==> src/rtl/seq_divider_ctrl_pkg.sv <==
// Shared types and helpers for the sequential restoring divider.
// Holds the FSM state encoding, default width and counter sizing.
package seq_divider_ctrl_pkg;

   typedef enum logic [1:0] {
      S_IDLE = 2'd0,
      S_ITER = 2'd1,
      S_DONE = 2'd2
   } div_state_t;

   localparam int DIV_WIDTH_DEFAULT = 4;

   function automatic int clog2(input int value);
      int res;
      int v;
      res = 0;
      v = value - 1;
      while (v > 0) begin
         res = res + 1;
         v = v >> 1;
      end
      if (res < 1) res = 1;
      return res;
   endfunction

endpackage

==> src/rtl/seq_divider_ctrl_addsub_unit.sv <==
// Ripple add/subtract: {cout, sum} = a + (sub ? ~b : b) + cin.
// Carry-out of a subtraction means no borrow (a >= b).
module addsub_unit #(
   parameter int N = 5
) (
   input  logic [N-1:0] a,
   input  logic [N-1:0] b,
   input  logic         sub,
   input  logic         cin,
   output logic [N:0]   res
);

   logic [N-1:0] b_eff;

   always_comb begin
      b_eff = sub ? ~b : b;
      res   = {1'b0, a} + {1'b0, b_eff} + {{N{1'b0}}, cin};
   end

endmodule

==> src/rtl/seq_divider_ctrl.sv <==
// Sequential restoring unsigned divider: one trial subtraction per cycle,
// start/busy/done handshake, registered quotient/remainder outputs.
module seq_divider_ctrl
   import seq_divider_ctrl_pkg::*;
#(
   parameter int WIDTH = DIV_WIDTH_DEFAULT
) (
   input  logic             clk,
   input  logic             rst,
   input  logic             start,
   input  logic [WIDTH-1:0] dividend,
   input  logic [WIDTH-1:0] divisor,
   output logic             busy,
   output logic             done,
   output logic [WIDTH-1:0] quotient,
   output logic [WIDTH-1:0] remainder,
   output logic             div_by_zero
);

   localparam int CW = clog2(WIDTH + 1);

   div_state_t state, state_n;

   logic [WIDTH:0]   p, p_n;
   logic [WIDTH-1:0] q, q_n;
   logic [WIDTH-1:0] d, d_n;
   logic [CW-1:0]    cnt, cnt_n;
   logic [WIDTH-1:0] quo_n, rem_n;
   logic             dbz_n;

   logic [WIDTH:0]   t;
   logic [WIDTH+1:0] sub_res;
   logic             take;

   assign t = {p[WIDTH-1:0], q[WIDTH-1]};

   addsub_unit #(.N(WIDTH + 1)) u_addsub (
      .a   (t),
      .b   ({1'b0, d}),
      .sub (1'b1),
      .cin (1'b1),
      .res (sub_res)
   );

   // p[WIDTH] stays 0 (p < d), so OR-ing it in only guards the shifted-out bit
   assign take = sub_res[WIDTH+1] | p[WIDTH];

   assign busy = (state == S_ITER);
   assign done = (state == S_DONE);

   always_comb begin
      state_n = state;
      p_n     = p;
      q_n     = q;
      d_n     = d;
      cnt_n   = cnt;
      quo_n   = quotient;
      rem_n   = remainder;
      dbz_n   = div_by_zero;
      unique case (state)
         S_IDLE, S_DONE: begin
            if (start) begin
               q_n   = dividend;
               d_n   = divisor;
               p_n   = '0;
               cnt_n = CW'(WIDTH);
               if (divisor == '0) begin
                  state_n = S_DONE;
                  quo_n   = '1;
                  rem_n   = dividend;
                  dbz_n   = 1'b1;
               end else begin
                  state_n = S_ITER;
                  dbz_n   = 1'b0;
               end
            end else begin
               state_n = S_IDLE;
            end
         end
         S_ITER: begin
            if (take) p_n = sub_res[WIDTH:0];
            else      p_n = t;
            q_n   = {q[WIDTH-2:0], take};
            cnt_n = cnt - CW'(1);
            if (cnt == CW'(1)) begin
               state_n = S_DONE;
               quo_n   = q_n;
               rem_n   = p_n[WIDTH-1:0];
               dbz_n   = 1'b0;
            end
         end
         default: state_n = S_IDLE;
      endcase
   end

   always_ff @(posedge clk) begin
      if (rst) begin
         state       <= S_IDLE;
         p           <= '0;
         q           <= '0;
         d           <= '0;
         cnt         <= '0;
         quotient    <= '0;
         remainder   <= '0;
         div_by_zero <= 1'b0;
      end else begin
         state       <= state_n;
         p           <= p_n;
         q           <= q_n;
         d           <= d_n;
         cnt         <= cnt_n;
         quotient    <= quo_n;
         remainder   <= rem_n;
         div_by_zero <= dbz_n;
      end
   end

endmodule
==> config.mk <==
export PLATFORM = ihp-sg13g2
export DESIGN_NAME = seq_divider_ctrl
export DESIGN_NICKNAME = d
export VERILOG_FILES = /design/src/rtl/seq_divider_ctrl_pkg.sv /design/src/rtl/seq_divider_ctrl_addsub_unit.sv /design/src/rtl/seq_divider_ctrl.sv
export SDC_FILE = /design/constraint.sdc
export NUM_CORES = 1
export LEC_CHECK = 0
export BUFFER_PORTS_ARGS = -buffer_cell sg13g2_buf_2
export CAP_MARGIN = 30
export CORE_MARGIN = 20
export CORE_UTILIZATION = 58
export CTS_CLUSTER_DIAMETER = 40
export DETAILED_ROUTE_END_ITERATION = 7
export PLACE_DENSITY = 0.79
export RECOVER_POWER = 50
export SETUP_SLACK_MARGIN = 0.15
export SLEW_MARGIN = 15
export SYNTH_ARGS = -nofsm -noshare
export SYNTH_HDL_FRONTEND = slang
export SYNTH_SLANG_ARGS = --single-unit
==> constraint.sdc <==
create_clock -name clk -period 1.58 [get_ports clk]
set_input_delay 0.158 -clock clk [delete_from_list [all_inputs] [get_ports clk]]
set_output_delay 0.158 -clock clk [all_outputs]
set_load 0.01 [all_outputs]
==> reports/metrics.yaml <==
status: "finished, final reports clean"
cp-end-kind: "register"
drtIter0Drc: 221
drive_above_1_share_pct: 8.14
cts_tree: "built"
routed_wirelength_um: 6170
die_w_um: 112
post-dp-hpwl_um: 5020
dieHeight_um: 112
ant_nets: 0
dieArea_sq_um: 12500
ff2ff_path_depth: 6
vias: 1656
syn_area_sq_um: 2980
final_max_slew_viol_count: 0
setup_tns_ns: 0
multiInputGateArea_sq_um: 1500
cp.required_ns: 1.65
pin_count: 22
gp_congestion: 0.503
cts_num_sinks: 27
grt_start_max_net_pins: 9
fin_crit_ns: 1.29
rsz0062_at_grt: "no"
cellPowerDensity_nw_per_um2: 424
diodes: 0
synth.yosys.seq_area_share_pct: 44.3
p_int_mw: 1.17
clock_latency_ns: 0.19
synth_comb_area_leader: "simple AND/OR/NAND/NOR gates"
fin_crit_sh_pct: 81.9
synth-simple-area-share_pct: 29.1
hold_depth: 3
r2r-end: "remainder[1]"
placed_area_sq_um: 3380
routedWlPerCell_um: 23.9
hp-start: "divisor[1]"
cts-buffers-inserted: 5
p_leak_nw: 102
synth_compound_area_share_pct: 17.3
p_seq_share_pct: 68.2
seq_area_sq_um: 1320
fmax_mhz: 773
crit_type: "register to register"
syn_to_final_growth_pct: 15.4
combPwrFrac_pct: 13.9
rrSetupSlack_ns: 0.29
detail_route.vias_per_cell: 6.42
grt_pass1_wl_um: 10200
ys_seq_elements: 27
yosys_warnings: 1
fillers: 238
portBuffers: 21
ctsHoldBuffers: 0
start_util_pct: 61.3
gr-total-overflow: 0
swShare_pct: 19.6
well_tap_count: 0
grt_pass1_vias: 1646
fanout_violations: 0
synth.distinct_cells: 32
critPathMaxFanout: 8
worst_slew_pin_slew_ns: 0.274
coreArea_sq_um: 4870
power_mw: 1.46
finalHoldViolCount: 0
r2r-start: "p[1]"
drv_cap: 0
clk_pin_slew_worst_paths_ns: 0.05
htreeDepth: 2
num_rows: 18
start_kind: "register"
synth.avg_cell_area_sq_um: 14.9
setup_violations: 0
pwr-share-clk_pct: 17.8
syn_inst: 200
grt_util_all_layers_pct: 7.32
holdPathEnd: "d[1]"
arrival_ns: 1.37
cts_max_path_buffers: 2
stdcell_area_sq_um: 3440
vdd_drop_max_mv: 5.17
p_sw_uw: 286
fin_skew_ns: 0.00531
slew-limit-headroom_pct: 89.1
antenna_found_initial: 0
clock-root-buffer: "buf_4"
drc: 0
firstDrtPassIters: 4
final_nets: 270
hold_path.class: "primary input to register"
synthMuxAreaShare_pct: 3.04
synth_flop_cell: "dfrbpq_1"
synthXorXnorAreaFrac_pct: 0.973
## layout by cell type, fill, tap and decap left out, types with 10 or more instances in the layout
master    synthesis  final
a21oi_1          18     18
buf_1             7     25
buf_2             4     12
dfrbpq_1         27     27
inv_1            11     12
nand2_1          15     15
nand2b_1         10     10
nor2_1           14     15
nor3_1           16     17
o21ai_1          13     13
tiehi             1     27
## synth_stat cells (2+ instances only)
cell,number,area [sq um]
buf_1,7,50.8
buf_2,4,36.3
mux2_1,5,90.7
nand2b_1,10,90.7
nor3_1,16,145
a221oi_1,8,116
nand2_1,15,109
nor2b_1,7,63.5
or3_1,2,25.4
a21oi_1,18,163
nor4_1,3,32.7
inv_1,11,59.9
a22oi_1,4,43.4
dfrbpq_1,27,1320
and2_1,5,45.4
o21ai_1,13,118
or2_1,2,18.1
nand4_1,3,32.7
nand3_1,6,54.4
or3_2,2,29.0
a21o_1,6,76.2
nand3b_1,3,38.1
nor2_1,14,102
## final cells by class
type / instances / area share (%)
clock buffers: 5 / 2.11
clock inverters: 1 / 0.158
inverters: 11 / 1.74
multi-input cells: 150 / 43.4
flip-flops and latches: 27 / 38.4
tie cells: 27 / 5.69
repair buffers: 37 / 8.43
## worst max path at each step
stage               startpoint  depth (start not counted)  slack (ns)            to
floorplan                 d[1]                          5        0.47  remainder[3]
global placement          p[1]                          5        0.32  remainder[3]
detailed placement        d[1]                          5        0.23  remainder[3]
CTS                       p[1]                          5        0.22  remainder[3]
global route          state[0]                          6        0.20  remainder[3]
finish                    p[1]                          6        0.29  remainder[1]
## per-layer routing
metal   wire (um)  up-vias  track usage (%)
Metal1          -      821                -
Metal2       3220      732             20.7
Metal3       2350      103             9.48
Metal4        597        0            0.785
Metal5          0        -                0
## critical path: stages (launching register included)
cell and delay, ns:
dfrbpq_1 0.26, nor2b_1 0.20, buf_1 0.19, or2_1 0.12
a221oi_1 0.10, a221oi_1 0.17, a21o_1 0.14
## logic make-up (layout without fill, tap and decap cells)
group | Yosys count | in the layout
AOI/OAI and AO/OA | 49 | 49
xor gates and xnor gates | 2 | 2
buffers and inverters | 22 | 54
DFF | 27 | 27
muxes | 5 | 5
other | 1 | 27
and+or+nand+nor | 94 | 94
## power by group through the flow
| stage | Sequential [mW] | Clock (mW) | Combinational [mW] |
|---|---|---|---|
| final | 0.995 | 0.260 | 0.203 |
| after CTS | 0.994 | 0.270 | 0.198 |
| after global routing | 0.996 | 0.299 | 0.224 |
| after global placement | 1.01 | 0 | 0.188 |
| after detailed placement | 1.01 | 0 | 0.196 |
| after floorplan | 1.00 | 0 | 0.137 |
## sequential cells by signal, indices dropped and copies added, names as in the netlist
signal	count
cnt	3
d	4
div_by_zero	1
p	5
q	4
quotient	4
remainder	4
state	2
## metrics by stage
step	instances	utilization, %	hold slack [ns]	setup WS (ns)
floorplan	226	-	0.264	0.470
global placement	250	69.4	0.295	0.316
detailed placement	250	69.4	0.297	0.230
CTS	256	71.0	0.137	0.216
global route	258	70.7	0.134	0.203
finish	258	70.7	0.146	0.286
## repair_timing
action,in CTS,in global routing
endpoints found under the hold margin,0,0
setup endpoints to repair,0,1
setup buffers,0,2
resized for setup,0,0
Note: power is estimated with default switching activity, not from simulation.
